$ cat src/rtl/scroll_scan_ctrl_if.sv
// Bus bundle for scroll_scan_ctrl: divider levels, scroll controls, message
// write port and the display/debug outputs.
interface scroll_scan_ctrl_if;
    logic       scroll_lvl;
    logic       scan_lvl;
    logic       pause;
    logic       dir;
    logic       wr_en;
    logic [3:0] wr_addr;
    logic [4:0] wr_data;
    logic [7:0] an;
    logic [7:0] seg;
    logic [3:0] offset;

    modport master (
        output scroll_lvl, scan_lvl, pause, dir, wr_en, wr_addr, wr_data,
        input  an, seg, offset
    );

    modport slave (
        input  scroll_lvl, scan_lvl, pause, dir, wr_en, wr_addr, wr_data,
        output an, seg, offset
    );
endinterface

$ cat src/rtl/scroll_scan_ctrl.sv
// Scrolling 8-digit 7-segment message controller with a writable buffer.
// Optional macro SCROLL_DIR_EN lets dir = 1 scroll the message in reverse.
module scroll_scan_ctrl #(
    parameter int MSG_LEN     = 16,
    parameter int SYNC_STAGES = 2
) (
    input  logic             clk,
    input  logic             rst_n,
    scroll_scan_ctrl_if.slave bus
);
    localparam logic [4:0] LEN5 = 5'(MSG_LEN);
    localparam logic [3:0] LAST = 4'(MSG_LEN - 1);

    logic [SYNC_STAGES-1:0] scroll_sync_q;
    logic [SYNC_STAGES-1:0] scan_sync_q;
    logic                   scroll_hist_q;
    logic                   scan_hist_q;
    logic [4:0]             buf_q [MSG_LEN];
    logic [2:0]             idx_q;
    logic [3:0]             offset_q;
    logic [7:0]             an_q;
    logic [7:0]             seg_q;
    logic                   wr_pend_q;

    logic       scroll_tick_s;
    logic       scan_tick_s;
    logic       step_s;
    logic       wr_ok_s;
    logic       refresh_s;
    logic [2:0] idx_d;
    logic [3:0] offset_d;
    logic [7:0] an_d;
    logic [7:0] seg_d;
    logic [4:0] sum_s;
    logic [3:0] addr_s;

    function automatic logic [7:0] seg_decode(input logic [4:0] code);
        logic [7:0] pat;
        case (code)
            5'd0:    pat = 8'h3F;
            5'd1:    pat = 8'h06;
            5'd2:    pat = 8'h5B;
            5'd3:    pat = 8'h4F;
            5'd4:    pat = 8'h66;
            5'd5:    pat = 8'h6D;
            5'd6:    pat = 8'h7D;
            5'd7:    pat = 8'h07;
            5'd8:    pat = 8'h7F;
            5'd9:    pat = 8'h6F;
            5'd10:   pat = 8'h77;
            5'd11:   pat = 8'h7C;
            5'd12:   pat = 8'h39;
            5'd13:   pat = 8'h5E;
            5'd14:   pat = 8'h79;
            5'd15:   pat = 8'h71;
            5'd17:   pat = 8'h40;
            default: pat = 8'h00;
        endcase
        return pat;
    endfunction

    // Tick detection and write qualification.
    always_comb begin
        scroll_tick_s = scroll_sync_q[SYNC_STAGES-1] & ~scroll_hist_q;
        scan_tick_s   = scan_sync_q[SYNC_STAGES-1] & ~scan_hist_q;
        step_s        = scroll_tick_s & ~bus.pause;
        wr_ok_s       = bus.wr_en & ({1'b0, bus.wr_addr} < LEN5);
    end

    // Next scroll offset; a paused tick is simply lost.
    always_comb begin
        offset_d = offset_q;
        if (step_s) begin
`ifdef SCROLL_DIR_EN
            if (bus.dir) begin
                offset_d = (offset_q == 4'd0) ? LAST : offset_q - 4'd1;
            end else begin
                offset_d = (offset_q == LAST) ? 4'd0 : offset_q + 4'd1;
            end
`else
            offset_d = (offset_q == LAST) ? 4'd0 : offset_q + 4'd1;
`endif
        end else begin
            offset_d = offset_q;
        end
    end

`ifndef SCROLL_DIR_EN
    logic unused_dir_s;
    assign unused_dir_s = bus.dir;
`endif

    // Digit index and display outputs; a dark display (an = 0) lights digit 0
    // first so the scan always starts at the leftmost position after reset.
    always_comb begin
        idx_d = idx_q;
        if (scan_tick_s) begin
            if (an_q == 8'h00) begin
                idx_d = 3'd0;
            end else begin
                idx_d = idx_q + 3'd1;
            end
        end else begin
            idx_d = idx_q;
        end

        sum_s = {1'b0, offset_d} + {2'b00, idx_d};
        if (sum_s >= LEN5) begin
            addr_s = 4'(sum_s - LEN5);
        end else begin
            addr_s = sum_s[3:0];
        end

        refresh_s = scan_tick_s | step_s | wr_pend_q;
        an_d      = scan_tick_s ? (8'd1 << idx_d) : an_q;
        seg_d     = refresh_s ? seg_decode(buf_q[addr_s]) : seg_q;
    end

    // State registers; the buffer reads old data on a same-cycle write and
    // wr_pend_q re-reads it on the following edge.
    always_ff @(posedge clk) begin
        if (!rst_n) begin
            scroll_sync_q <= {SYNC_STAGES{1'b0}};
            scan_sync_q   <= {SYNC_STAGES{1'b0}};
            scroll_hist_q <= 1'b0;
            scan_hist_q   <= 1'b0;
            idx_q         <= 3'd0;
            offset_q      <= 4'd0;
            an_q          <= 8'h00;
            seg_q         <= 8'h00;
            wr_pend_q     <= 1'b0;
            for (int i = 0; i < MSG_LEN; i++) begin
                buf_q[i] <= 5'(i);
            end
        end else begin
            scroll_sync_q <= {scroll_sync_q[SYNC_STAGES-2:0], bus.scroll_lvl};
            scan_sync_q   <= {scan_sync_q[SYNC_STAGES-2:0], bus.scan_lvl};
            scroll_hist_q <= scroll_sync_q[SYNC_STAGES-1];
            scan_hist_q   <= scan_sync_q[SYNC_STAGES-1];
            idx_q         <= idx_d;
            offset_q      <= offset_d;
            an_q          <= an_d;
            seg_q         <= seg_d;
            wr_pend_q     <= wr_ok_s;
            if (wr_ok_s) begin
                buf_q[bus.wr_addr] <= bus.wr_data;
            end
        end
    end

    assign bus.an     = an_q;
    assign bus.seg    = seg_q;
    assign bus.offset = offset_q;
endmodule

$ cat src/flat_wrapper.sv
// flat-port wrapper written by rule: the top's interface ports become plain ports
module scroll_scan_ctrl_flat 
#(
    parameter int MSG_LEN     = 16,
    parameter int SYNC_STAGES = 2
)
  (clk, rst_n, bus_scroll_lvl, bus_scan_lvl, bus_pause, bus_dir, bus_wr_en, bus_wr_addr, bus_wr_data, bus_an, bus_seg, bus_offset);
  scroll_scan_ctrl_if bus_i ();
  input  logic clk;
  input  logic rst_n;
  input wire logic [$bits(bus_i.scroll_lvl)-1:0] bus_scroll_lvl;
  input wire logic [$bits(bus_i.scan_lvl)-1:0] bus_scan_lvl;
  input wire logic [$bits(bus_i.pause)-1:0] bus_pause;
  input wire logic [$bits(bus_i.dir)-1:0] bus_dir;
  input wire logic [$bits(bus_i.wr_en)-1:0] bus_wr_en;
  input wire logic [$bits(bus_i.wr_addr)-1:0] bus_wr_addr;
  input wire logic [$bits(bus_i.wr_data)-1:0] bus_wr_data;
  output wire logic [$bits(bus_i.an)-1:0] bus_an;
  output wire logic [$bits(bus_i.seg)-1:0] bus_seg;
  output wire logic [$bits(bus_i.offset)-1:0] bus_offset;
  assign bus_i.scroll_lvl = bus_scroll_lvl;
  assign bus_i.scan_lvl = bus_scan_lvl;
  assign bus_i.pause = bus_pause;
  assign bus_i.dir = bus_dir;
  assign bus_i.wr_en = bus_wr_en;
  assign bus_i.wr_addr = bus_wr_addr;
  assign bus_i.wr_data = bus_wr_data;
  assign bus_an = bus_i.an;
  assign bus_seg = bus_i.seg;
  assign bus_offset = bus_i.offset;
  scroll_scan_ctrl #(.MSG_LEN(MSG_LEN), .SYNC_STAGES(SYNC_STAGES)) u_core (.clk(clk), .rst_n(rst_n), .bus(bus_i));
endmodule
$ cat config.mk
export PLATFORM = asap7
export DESIGN_NAME = scroll_scan_ctrl_flat
export DESIGN_NICKNAME = d
export VERILOG_FILES = /design/src/rtl/scroll_scan_ctrl_if.sv /design/src/rtl/scroll_scan_ctrl.sv /design/src/flat_wrapper.sv
export SDC_FILE = /design/constraint.sdc
export NUM_CORES = 1
export LEC_CHECK = 0
export BUFFER_PORTS_ARGS = -buffer_cell BUFx3_ASAP7_75t_R
export CAP_MARGIN = 40
export CORE_MARGIN = 2
export CORE_UTILIZATION = 40
export CORNER = TC
export CTS_BUF_LIST = BUFx16f_ASAP7_75t_R
export DETAILED_ROUTE_END_ITERATION = 10
export PLACE_DENSITY_LB_ADDON = 0.2
export SYNTH_ARGS = -nofsm -noshare
export SYNTH_HDL_FRONTEND = slang
export SYNTH_SLANG_ARGS = --single-unit
$ cat constraint.sdc
# times in ps, capacitances in fF
create_clock -name clk -period 1670 [get_ports clk]
set_input_delay 250.5 -clock clk [delete_from_list [all_inputs] [get_ports clk]]
set_output_delay 250.5 -clock clk [all_outputs]
set_load 10 [all_outputs]
==> results by stage, run 1 <==
Worst setup path:
- The largest incremental delay on the critical path is 96 ps.
- STA classifies the critical path startpoint as a primary input.
- The endpoint type of the worst setup path is a register.
- The critical path arrival is approximately 960 ps.
- The startpoint-to-endpoint class of the critical path is primary input to register.
- The cell with the largest stage delay on the worst path is INVx1.
- In this run the worst path has a maximum fanout of 58.
- The critical path goes through BUFx3 > INVx1 > AO31x2 > AND2x2 > AND2x2 > FAx1 > BUFx3 > INVx1 > OR3x1 > AO21x1 > AO21x1 > AND3x1 > AOI21x1 > AO32x1 > INVx1 > AO21x1 > AO33x2.
- At the worst endpoint, the required time is ~1700 ps.

Global route:
- The maximum number of pins on one net before global-route repair is roughly 70.
- The overall fraction of global-route tracks in use is under 10%.
- The wire length of the first global-routing pass is roughly 3500 um.
- Summed over all layers, the global routing overflow is 0.
- The number of global-route vias before repair is roughly 6400.

Die:
- The I/O pin total is 36.
- The die covers between 300 and 400 sq um.
- From left edge to right edge, the die measures 19.7 um.
- The die boundary height is between 15 and 20 um.
- Row generation in the floorplan step produced 57 rows.
- The initial cell density of the core is 40.9%.
- The total area inside the core boundary comes to between 200 and 250 sq um.

Placed design:
- The post-placement worst setup slack is approximately 700 ps.
- The number of buffers added on ports is 33.
- Summing all placed instances gives a cell area of approximately 100 sq um.
- The wire-length estimate of the detail-placed layout is approximately 1500 um.
- Routability-driven placement finished with a final weighted congestion of about 0.54.

Layout:
- The total number of nets in the final design is ~850.
- The synthesis-to-finish area growth is 5.24%.
- The share of post-route cells with drive strength above 1 is about a quarter.
- With fillers left out, the area of the finished cells amounts to 103 sq um.
- 0 antenna diodes ended up in the layout.

STA:
- Headroom to the max-slew limit came out at just over 30%.
- Across the routed clock network, the largest skew measured is 5.84 ps.
- The total of endpoints with negative setup slack in the final report is 0.
- The count of final max-slew check failures is 0.
- Setup repair after global routing left no endpoint under its margin.
- In the post-route analysis, the smallest setup slack over all paths is approximately 750 ps.
- The accumulated negative setup slack is 0 ps.
- The worst path uses 55.2% of the clock period.
- The minimum clock period after layout is 922 ps.
- Timing would allow up to 1080 MHz.
- At the pin with the least slew margin, the transition time is between 200 and 250 ps.
- The hold violation total from the final report is 0.

Status:
- The run finished with clean final reports.

Clock tree:
- After clock tree synthesis, the clock-pin slew on the worst setup and hold paths is 13 ps.
- Hold repair after CTS inserted 0 buffers.
- The number of clock buffers added by TritonCTS is 9.
- The number of H-tree levels is 3.
- The count of clock tree sinks is approximately 110.
- In this run, post-CTS repair resized a total of 0 instances.
- The clock root buffer is BUFx16f.
- The maximum count of clock buffers along a single path is 2.
- TritonCTS built the clock tree.
- For the worst-skew pair, the clock arrives at the later sink with an insertion delay of around 52 ps.
- Post-CTS timing repair inserted 0 buffers for setup.

Hold path:
- The worst min-delay path class is register to register.

Logic synthesis:
- Synthesis inferred between 100 and 150 register bits.
- Synthesis produced approximately 840 cells.
- The number of nets in the synthesized netlist is ~860.
- The average instance in the mapped netlist occupies roughly 0.12 sq um.
- For this run, the register share of the synthesized area comes to between 30% and 40%.
- The total of warnings raised by yosys is 1.
- The netlist uses between 40 and 50 different library cells.
- The netlist area before placement is ~98 sq um.

Drt:
- The M3 wire length is 1010 um.
- After detailed routing, the average wire length per cell comes to between 2 and 2.5 um.
- The sum of M4 wire segment lengths after detailed routing is approximately 170 um.
- The remaining antenna violation count after routing is 0.
- The routed layout has roughly 7400 vias.
- The M2 wire length is 1050 um.
- The iteration-0 DRC count of the detailed router is 160.
- After detailed routing, the total wire length is 2250 um.
- The detailed-route DRC error count is 0.
- The pre-antenna-repair detailed-routing pass consisted of 3 iterations.
- Using the TritonRoute via totals, the vias-per-cell ratio works out to roughly 7.7.

Pwr:
- Dividing total power by cell area gives a power density of approximately 1800 nW/um^2.
- The maximum VDD drop is ~0.00082 V.
- The overall power after layout is around 180 uW.
- The static leakage power is about 0.10 uW.

Run:
- The tool flagged a number of max-cap violations equal to 0.
logic make-up (layout without fill, tap and decap cells):
| logic type | Yosys count | count (layout) | share of synthesized area [%] |
|---|---|---|---|
| fa+ha+maj | 2 | 2 | 0.341 |
| xor+xnor | 10 | 10 | 1.63 |
| other cells | 1 | 1 | 0.0445 |
| compound gates | 185 | 185 | 20.9 |
| simple gates | 358 | 358 | 34.5 |
| buf+inv | 179 | 171 | 10.3 |
| flops | 109 | 109 | 32.4 |
layer usage:
layer  track usage [%]  part of all wire, %
M2                18.1                   46
M3                12.7                   45
M4                1.52                  7.5
M5                1.02                  1.1
M6                   0                    0
M7                   0                    0
critical path: cells and delay by family:
| family | cells | cell delay [ps] |
|---|---|---|
| AO/OA/AOI/OAI | 7 | 219 |
| adder cells (fa/ha/maj) | 1 | 40 |
| buffers and inverters | 5 | 236 |
| AND/OR/NAND/NOR | 4 | 200 |
synthesized netlist by cell type (all sizes together):
cell	number	area share [%]
NOR2	8	0.71
AO32	7	0.83
AOI21	9	1.1
OA211	17	2.0
INV	119	5.3
AO211	2	0.48
OA31	5	1.1
OR5	1	0.12
XNOR2	10	1.6
AO31	2	0.48
FA	1	0.21
AO21	81	7.2
OAI21	4	0.48
TIELO	1	0.045
OA22	4	0.59
OA21	38	3.9
AOI221	1	0.21
MAJ	1	0.13
OR4	60	6.2
AND5	4	0.48
OA33	1	0.15
AND3	108	9.6
NAND3	14	2.3
AND4	24	2.5
AO221	4	0.59
NOR3	1	0.16
OR3	40	3.6
BUF	60	4.9
DFFHQN	109	32
AOI211	7	1.2
NAND2	31	2.8
AND2	63	5.6
AO33	2	0.30
OAI22	1	0.15
OR2	4	0.36
where the power goes:
group          switching [uW]  internal [uW]  total [uW]
clock                    32.5           39.2        71.7
combinational            18.3           10.8        29.2
sequential               1.08           80.0        81.1
total                    51.9            130         182
worst paths after layout:
check                                          start                                  to  slack [ps]  cells after the start
setup / recovery                           bus_pause      u_core.bus.seg[3]$_SDFFE_PN0P_         748                     17
hold reg to reg   u_core.scroll_sync_q[0]$_SDFF_PN0_  u_core.scroll_sync_q[1]$_SDFF_PN0_          49                      1
setup reg to reg  u_core.scroll_sync_q[1]$_SDFF_PN0_      u_core.bus.seg[3]$_SDFFE_PN0P_         880                     16
hold / removal    u_core.scroll_sync_q[0]$_SDFF_PN0_  u_core.scroll_sync_q[1]$_SDFF_PN0_          49                      1
stage by stage:
step	utilization [%]	hold WS (ps)	instances
3_3_place_gp	41.6	49.6	934
4_1_cts	43.0	49.8	950
5_1_grt	43.0	51.4	950
6_report	43.0	49.3	950
3_5_place_dp	41.6	49.4	934
2_1_floorplan	-	48.9	844
layout by cell type, fill, tap and decap left out, types with 10 or more instances in the layout:
| cell | n |
|---|---|
| INVx1 | 116 |
| DFFHQNx1 | 109 |
| AND3x1 | 108 |
| AO21x1 | 80 |
| AND2x2 | 63 |
| OR4x1 | 60 |
| OR3x1 | 40 |
| OA21x2 | 38 |
| BUFx3 | 36 |
| NAND2x1 | 30 |
| AND4x1 | 23 |
| OA211x2 | 17 |
| NAND3x1 | 14 |
| XNOR2x2 | 10 |
cell type report:
type	instances	area, sq um
tie cells	1	0.0437
fillers	1229	137
inverters	119	5.25
repair buffers	36	3.15
multi-input cells	555	56.3
clock inverters	7	0.627
flip-flops and latches	109	31.8
well taps	114	3.32
clock buffers	9	2.89
state kept, by name (all words and copies together) (netlist names):
name and flops:
u_core.idx_q 3, u_core.scroll_hist_q 1, u_core.buf_q 80, u_core.scan_sync_q 2, u_core.bus.an 8, u_core.scan_hist_q 1, u_core.wr_pend_q 1, u_core.bus.offset 4
u_core.scroll_sync_q 2, u_core.bus.seg 7
Power figures use the tool's default switching activity.
==> inputs of run 2 (changes only) <==
- ABC_AREA: unset -> 1
- clock period: 1670 -> 785 ps (I/O delays scaled with it)
==> run 2 against run 1 <==
Effect of this change:
- sequential power grew 110%
- final cell count fell by 11%
- die area down 7.3%
- sequential cell count unchanged
- critical path type is now register to register
- setup slack worse by 560 ps
- largest cell class unchanged
==> results by stage, run 2 <==
Drt:
- Summing over every cut layer, the via total after detailed routing is about 6000.
- The remaining antenna violation count after routing is 0.
- In the detailed route, the total length drawn on M3 is 926 um.
- The first routing iteration left between 100 and 150 violations.
- After detailed routing, the total wire length is about 1800 um.
- In the final routing, the length of wire on M2 measures around 770 um.
- After detailed routing, the average wire length per cell comes to about 2.2 um.
- After detailed routing, the number of vias per cell comes to between 7 and 8.
- The sum of M4 wire segment lengths after detailed routing is 106 um.
- Before antenna repair, the detailed router went through 3 iterations.
- For this run, design rule violations remaining after detail routing come to 0.

Logic synthesis:
- The number of synthesized register bits is between 100 and 150.
- The number of library cell types mapped by synthesis is 26.
- The top cell type's share of synthesized area is between 30 and 40%.
- Summing every instance area after synthesis gives about 90 sq um.
- Of all flip-flops after synthesis, the portion carrying an async set or reset was 0%.
- Synthesis produced a netlist with a net count of about 740.
- In the post-synthesis netlist, the biggest area contributors are DFFHQNx1, OAI21x1, AOI21x1, NOR2x1, INVx1.
- The mean instance size in the synthesized netlist is 0.124 sq um.
- The total of warnings raised by yosys is 1.
- Synthesis produced a netlist whose cell count is 718.
- The most frequent cell after synthesis is INVx1.
- The proportion of synthesized chip area in sequential cells is between 30% and 40%.
- The dominant cell type by area after synthesis is DFFHQNx1.
- In the synthesized netlist, the cells that appear most often are INVx1, DFFHQNx1, OAI21x1, NOR2x1, AOI21x1.
- The dominant synthesized flop cell is DFFHQNx1.

Layout:
- The area of the multi-input gates is slightly below 50 sq um.
- The total number of nets in the final design is roughly 750.
- The final standard cell count with taps included and fillers excluded is roughly 840.
- Leaving out fill and tap cells, the most frequent cells in the layout are INVx1, DFFHQNx1, OAI21x1.
- The share of post-route cells with drive strength above 1 is between 10% and 20%.
- The commonest non-fill, non-tap cell in the layout is INVx1.
- Counting flops per register, the top entry is u_core.buf_q.
- The antenna diode count is 0.
- The synthesis-to-finish area growth is 9.56%.
- The final design area excluding fillers is 97.7 sq um.
- The flip-flop count of the largest register after layout is 80.
- The number of inserted filler cells in the final layout is 1067.
- The sequential cell area in the final layout is 31.8 sq um.

Worst setup path:
- Of all nets on the critical path, the largest fanout is 18.
- At the worst endpoint, the required time is a little over 800 ps.
- The category of the worst setup path launch point is a register.
- The critical path in this run is classified as register to register.
- The critical path arrival is ~630 ps.
- The endpoint type of the worst setup path is a register.

Status:
- The run finished with clean final reports.

Placed design:
- The placed wire-length estimate is 1310 um.
- The routability congestion estimate is 0.572.
- The placed cell count is 826.
- Buffers placed on the I/O ports in this run total 33.
- The placed cell area is between 90 and 100 sq um.
- Before CTS, the worst setup slack after placement is roughly 160 ps.

Global route:
- Global routing used under 10% of the available tracks across all layers.
- The number of global-route vias before repair is between 5000 and 6000.
- The wire length of the first global-routing pass is 2900 um.
- The maximum number of pins on one net before global-route repair is 33.
- For this run the aggregate overflow at the end of global routing stands at 0.

Pwr:
- For this design the total switching power over the nets is 120 uW.
- The power per standard cell area is about 4200 nW/um^2.
- The static leakage power is ~0.09 uW.
- The portion of total power attributed to combinational logic is between 10% and 20%.
- Of the total power, the share spent switching nets is 29.1%.
- The part of the power in the clock network is between 40% and 50%.
- The sequential cell fraction of total power is approximately two fifths.
- The internal power contribution is about 290 uW.
- The overall power after layout is approximately 410 uW.
- The maximum VDD drop is roughly 0.0018 V.

STA:
- In the final timing run, aggregate negative setup slack is 0 ps.
- The count of final max-slew check failures is 0.
- The total of endpoints with negative setup slack in the final report is 0.
- The headroom to the max-slew limit is about two fifths.
- Static timing analysis puts the maximum clock frequency at between 1500 and 2000 MHz.
- Setup repair after global routing left no endpoint under its margin.
- After layout, the worst setup slack is 185 ps.
- After layout, the worst path uses between 70% and 80% of the clock period.
- The hold violation total from the final report is 0.
- The worst path in the final design needs a cycle of approximately 600 ps, including I/O delays and setup.
- Clock skew on the completed layout was measured at between 5 and 6 ps.
- At the pin with the least slew margin, the transition time is 198 ps.

Clock tree:
- The number of clock buffers inserted by TritonCTS is 9.
- The quantity of hold-fixing buffers added after cts is 0.
- In this run the number of H-tree levels came out at 3.
- The number of setup buffers added after CTS is 0.
- The maximum count of clock buffers along a single path is 2.
- Clock-pin slew was measured on the worst setup and hold paths at around 14 ps.
- The quantity of gates resized following cts is 0.
- The TritonCTS clock tree is built.
- The clock drives 109 sinks.
- The clock root buffer is BUFx16f.
- For the worst-skew pair, the clock arrives at the later sink with an insertion delay of 51 ps.

Hold path:
- The min-delay analysis places its worst path in the category register to register.

Die:
- Row generation in the floorplan step produced 54 rows.
- The die boundary height is approximately 19 um.
- The die is around 19 um wide.
- The area of the die is 358 sq um.
- The total area inside the core boundary comes to 217 sq um.
- The initial utilization of the core area, before any placement, comes to 41.2%.
- During I/O placement, the number of pins put on the boundary was 36.

Run:
- Max-cap violations in this run came to 0.
==> run 2: cell types whose count changed after synthesis, moves of 53 or more <==
cell | previous run | this run
AND3x1 | 108 | 16
OAI21x1 | 4 | 88
NOR2x1 | 8 | 74
AO21x1 | 80 | 13
AOI21x1 | 9 | 62
OR4x1 | 60 | 0
==> run 2: final timing paths <==
kind / from / to / slack, ps / depth (start not counted)
worst max-delay path: u_core.scan_sync_q[1]$_SDFF_PN0_ / u_core.bus.seg[1]$_SDFFE_PN0P_ / 185 / 17
worst min-delay path: u_core.scroll_sync_q[0]$_SDFF_PN0_ / u_core.scroll_sync_q[1]$_SDFF_PN0_ / 50 / 1
worst max register to register: u_core.scan_sync_q[1]$_SDFF_PN0_ / u_core.bus.seg[1]$_SDFFE_PN0P_ / 185 / 17
worst min register to register: u_core.scroll_sync_q[0]$_SDFF_PN0_ / u_core.scroll_sync_q[1]$_SDFF_PN0_ / 50 / 1
==> run 2: layout make-up <==
cell class / count / area share [%]
multi-input combinational: 439 / 49.8
sequential: 109 / 32.5
inverter: 130 / 5.88
clock buffer: 11 / 3.61
timing repair buffer: 39 / 3.49
tap: 108 / 3.22
clock inverter: 5 / 1.45
tie: 1 / 0.0448
==> run 2: routing by layer <==
| metal | vias to the layer above | GRT usage (%) | share of wire [%] |
|---|---|---|---|
| M2 | 3375 | 14.3 | 42 |
| M4 | 25 | 1.73 | 5.8 |
| M6 | 0 | 0 | 0 |
| M3 | 221 | 12.9 | 51 |
| M1 | 2411 | - | - |
| M7 | - | 0 | 0 |
| M5 | 0 | 1.13 | 1.3 |
==> run 2: stage by stage <==
stage	util [%]	hold slack (ps)
2_1_floorplan	-	48.9
3_3_place_gp	42.9	50.3
3_5_place_dp	42.9	49.2
4_1_cts	45.1	50.3
5_1_grt	45.1	53.3
6_report	45.1	50.1
==> run 2: logic make-up after synthesis <==
group	after synthesis	share of synthesized area (%)
flip-flops	109	35.6
AO/OA/AOI/OAI	256	34.3
AND/OR/NAND/NOR	173	18.4
adder cells (fa/ha/maj)	1	0.229
other	1	0.0490
buffers and inverters	169	9.77
XOR/XNOR	9	1.62
==> run 2: critical path: stages, from the launching register on <==
cell	delay (ps)
DFFHQNx1	77
NOR3x1	37
XOR2x2	36
NOR2x1	37
FAx1	84
INVx1	30
BUFx3	48
AOI21x1	25
NOR2x1	17
NOR2x1	17
INVx1	14
AOI21x1	19
NOR2x2	27
OAI21x1	40
NOR2x1	24
NOR2x1	15
NAND2x1	11
AOI21x1	12
==> run 2: power groups by stage <==
stage | clock (uW) | combinational [uW] | sequential (uW)
floorplan | 0 | 56.8 | 177
global placement | 0 | 66.0 | 177
detailed placement | 0 | 66.4 | 177
CTS | 175 | 66.5 | 172
global route | 179 | 69.6 | 172
finish | 173 | 66.2 | 172
==> inputs of run 3 (changes only) <==
- clock period: 785 -> 520 ps (I/O delays scaled with it)
==> run 3 against run 2 <==
Effect of this change:
- clock power rose by 38%
- via count up 2.8%
- routed wire length hardly changed
- hold slack got worse by 4.3 ps
- global-route usage about the same
- critical path depth rose by 3
- clock skew is 1.7 ps higher
- sequential share of layout area down 0.64 points
==> results by stage, run 3 (same netlist as run 2, synthesis figures left out) <==
Pwr:
- The internal power of the cells totals between 400 and 500 uW.
- The design draws around 600 uW.
- In this run the static leakage power is 0.0929 uW.
- Sequential cells burn between 40% and 50% of the power.
- In this run the power density over the cells is between 6000 and 7000 nW/um^2.
- Summed over all nets, the switching power comes to around 180 uW.
- The portion of total power attributed to combinational logic is ~17%.
- The part of the power in the clock network is around two fifths.
- Net switching is a little under a third of the power.
- The maximum VDD drop is 0.00215 V.

Layout:
- The antenna diode count is 0.
- The total number of nets in the final design is around 770.
- The top register by number of flip-flops is u_core.buf_q.
- The final design area excluding fillers is 99.7 sq um.
- After filler insertion, the fill cell instance count of the layout stands at approximately 1100.
- The final core utilization is a little under half.
- The flip-flop count of the largest register after layout is 80.
- The share of post-route cells with drive strength above 1 is 16.8%.
- From synthesis to final layout, the design area changed by 11.8%.
- Leaving out fill and tap cells, the most frequent cells in the layout are INVx1, DFFHQNx1, OAI21x1.
- Leaving out fill and tap cells, the most frequent cell in the layout is INVx1.

STA:
- Derived from the worst setup path, the maximum achievable clock frequency is 2010 MHz.
- In the post-route analysis, the smallest setup slack over all paths is about 21 ps.
- The count of final max-slew check failures came to 0.
- The minimum clock period after layout is 499 ps.
- The total of endpoints with negative setup slack in the final report is 0.
- The worst path uses between 90% and 100% of the clock period.
- For the final database, setup skew stands at 7.11 ps.
- Measured against its own limit, the worst slew margin works out to about 37%.
- The worst hold margin is 45.8 ps.
- The hold violation total from the final report is 0.
- The actual transition at the worst max-transition pin is 203 ps.

Clock tree:
- The maximum count of clock buffers along a single path is 2.
- After clock tree synthesis, the clock-pin slew on the worst setup and hold paths is approximately 14 ps.
- The TritonCTS clock tree is built.
- The number of post-CTS setup repair buffers is 0.
- The clock root buffer is BUFx16f.
- For the worst-skew pair, the clock arrives at the later sink with an insertion delay of 53 ps.
- After clock tree synthesis, the flow added hold-fix buffers numbering 0.
- Once the clock tree was built, the resizer swapped 0 gates to a different size.
- The count of clock tree sinks is 109.
- In this run, CTS created clock tree buffers numbering 9.
- The number of H-tree levels is 3.

Drt:
- Across all layers, the routed design uses 6199 vias.
- The first TritonRoute pass finished after 4 iterations.
- Summed over all layers, the routed wires come to ~1800 um.
- The count of nets left with antenna violations once routing finished came out at 0.
- The detailed-route DRC error count is 0.
- Dividing the detail-routed wire length by the instance count gives roughly 2.1 um.
- The iteration-0 DRC count of the detailed router is 95.
- Dividing the detail-routed via count by the number of cells gives between 7 and 8.

Die:
- The initial utilization of the core area, before any placement, comes to 41.2%.
- In this run the count of I/O pins placed on the die edge is 36.
- The die covers between 300 and 400 sq um.
- The number of cell rows is 54.
- The die boundary height is 18.9 um.
- In this run the standard cell core region covers 217 sq um.
- From left edge to right edge, the die measures 18.9 um.

Run:
- Across the run, the number of max-cap violations was 0.

Placed design:
- The number of buffers added on ports is 33.
- The post-placement worst setup slack is -8.99 ps.
- The congestion estimate from routability-driven global placement came to around 0.57.
- Once detailed placement completed, the half-perimeter wirelength came to 1350 um.
- The placed instances occupy a cell area of 95.0 sq um.

Worst setup path:
- The cell with the largest stage delay on the worst path is DFFHQNx1.
- By startpoint and endpoint, the worst setup path is classified as register to register.
- The worst setup path is launched from a register.
- The critical path arrival is around 530 ps.
- At the worst endpoint, the required time is between 500 and 600 ps.
- The most frequent cell on the critical path is NOR2x1.
- In this run the worst path has a maximum fanout of 20.
- Traced cell by cell, the critical path runs through INVx2 > OAI21x1 > NAND2x2 > OAI21x1 > NOR2x2 > FAx1 > BUFx3 > INVx1 > BUFx6f > AOI21x1 > NOR2x1 > NOR2x1 > INVx1 > AOI21x1 > NOR2x2 > OAI21x1 > NOR2x1 > NOR2x1 > NAND2x1 > AOI21x1.
- The largest incremental delay on the critical path is between 60 and 70 ps.
- The worst setup path is captured at a register.

Global route:
- Summed over all layers, the global routing overflow is 0.
- The first global-routing pass estimated ~2900 um of wire.
- The overall fraction of global-route tracks in use is 6.22%.
- The maximum number of pins on one net before global-route repair is 33.
- The number of global-route vias before repair was about 5600.

Status:
- The flow ran to the end, and the final reports show no timing, DRC or antenna violations.

Hold path:
- The min-delay analysis places its worst path in the category primary input to register.
==> run 3: final timing paths <==
path | startpoint | slack (ps) | depth (start not counted) | endpoint
worst max-delay path | u_core.idx_q[0]$_SDFF_PN0_ | 21 | 20 | u_core.bus.seg[1]$_SDFFE_PN0P_
worst max register to register | u_core.idx_q[0]$_SDFF_PN0_ | 21 | 20 | u_core.bus.seg[1]$_SDFFE_PN0P_
worst min-delay path | bus_scan_lvl | 46 | 2 | u_core.scan_sync_q[0]$_SDFF_PN0_
worst min register to register | u_core.scroll_sync_q[0]$_SDFF_PN0_ | 49 | 1 | u_core.scroll_sync_q[1]$_SDFF_PN0_
==> run 3: routing by layer <==
metal | GRT usage (%) | up-vias | wire length [um]
M6 | 0 | 0 | 0
M7 | 0 | - | 0
M4 | 1.43 | 24 | 125
M2 | 15.7 | 3473 | 823
M1 | - | 2455 | -
M3 | 11.7 | 247 | 846
M5 | 1.49 | 0 | 30
==> run 3: power by group through the flow <==
stage	logic [uW]	clock network, uW	registers [uW]
after floorplan	86.5	0	267
after global placement	105	0	267
after detailed placement	105	0	267
after CTS	105	241	260
after global routing	111	249	259
final	105	238	260
==> run 3: final cells by class <==
class / count / area, sq um / share of cell area (%)
Timing Repair Buffer: 61 / 5.92 / 5.94
Inverter: 130 / 5.79 / 5.81
Clock inverter: 7 / 1.41 / 1.42
Sequential cell: 109 / 31.8 / 31.9
Clock buffer: 9 / 2.89 / 2.90
Multi-Input combinational cell: 439 / 48.7 / 48.9
Tap cell: 108 / 3.15 / 3.16
Tie cell: 1 / 0.0437 / 0.0439
==> run 3: through the flow <==
stage	setup TNS (ps)	cells
4_1_cts	0	860
3_3_place_gp	-32.9	844
5_1_grt	-3.63	864
2_1_floorplan	-41.5	718
3_5_place_dp	-26.8	844
6_report	0	864
==> run 3: worst max-delay path, delay by kind of cell (launching register included) <==
kind	cells	cell delay (ps)
AOI/OAI and AO/OA	6	125
and+or+nand+nor	8	135
adders and majority gates	1	44
DFF	1	66
buffers and inverters	5	96
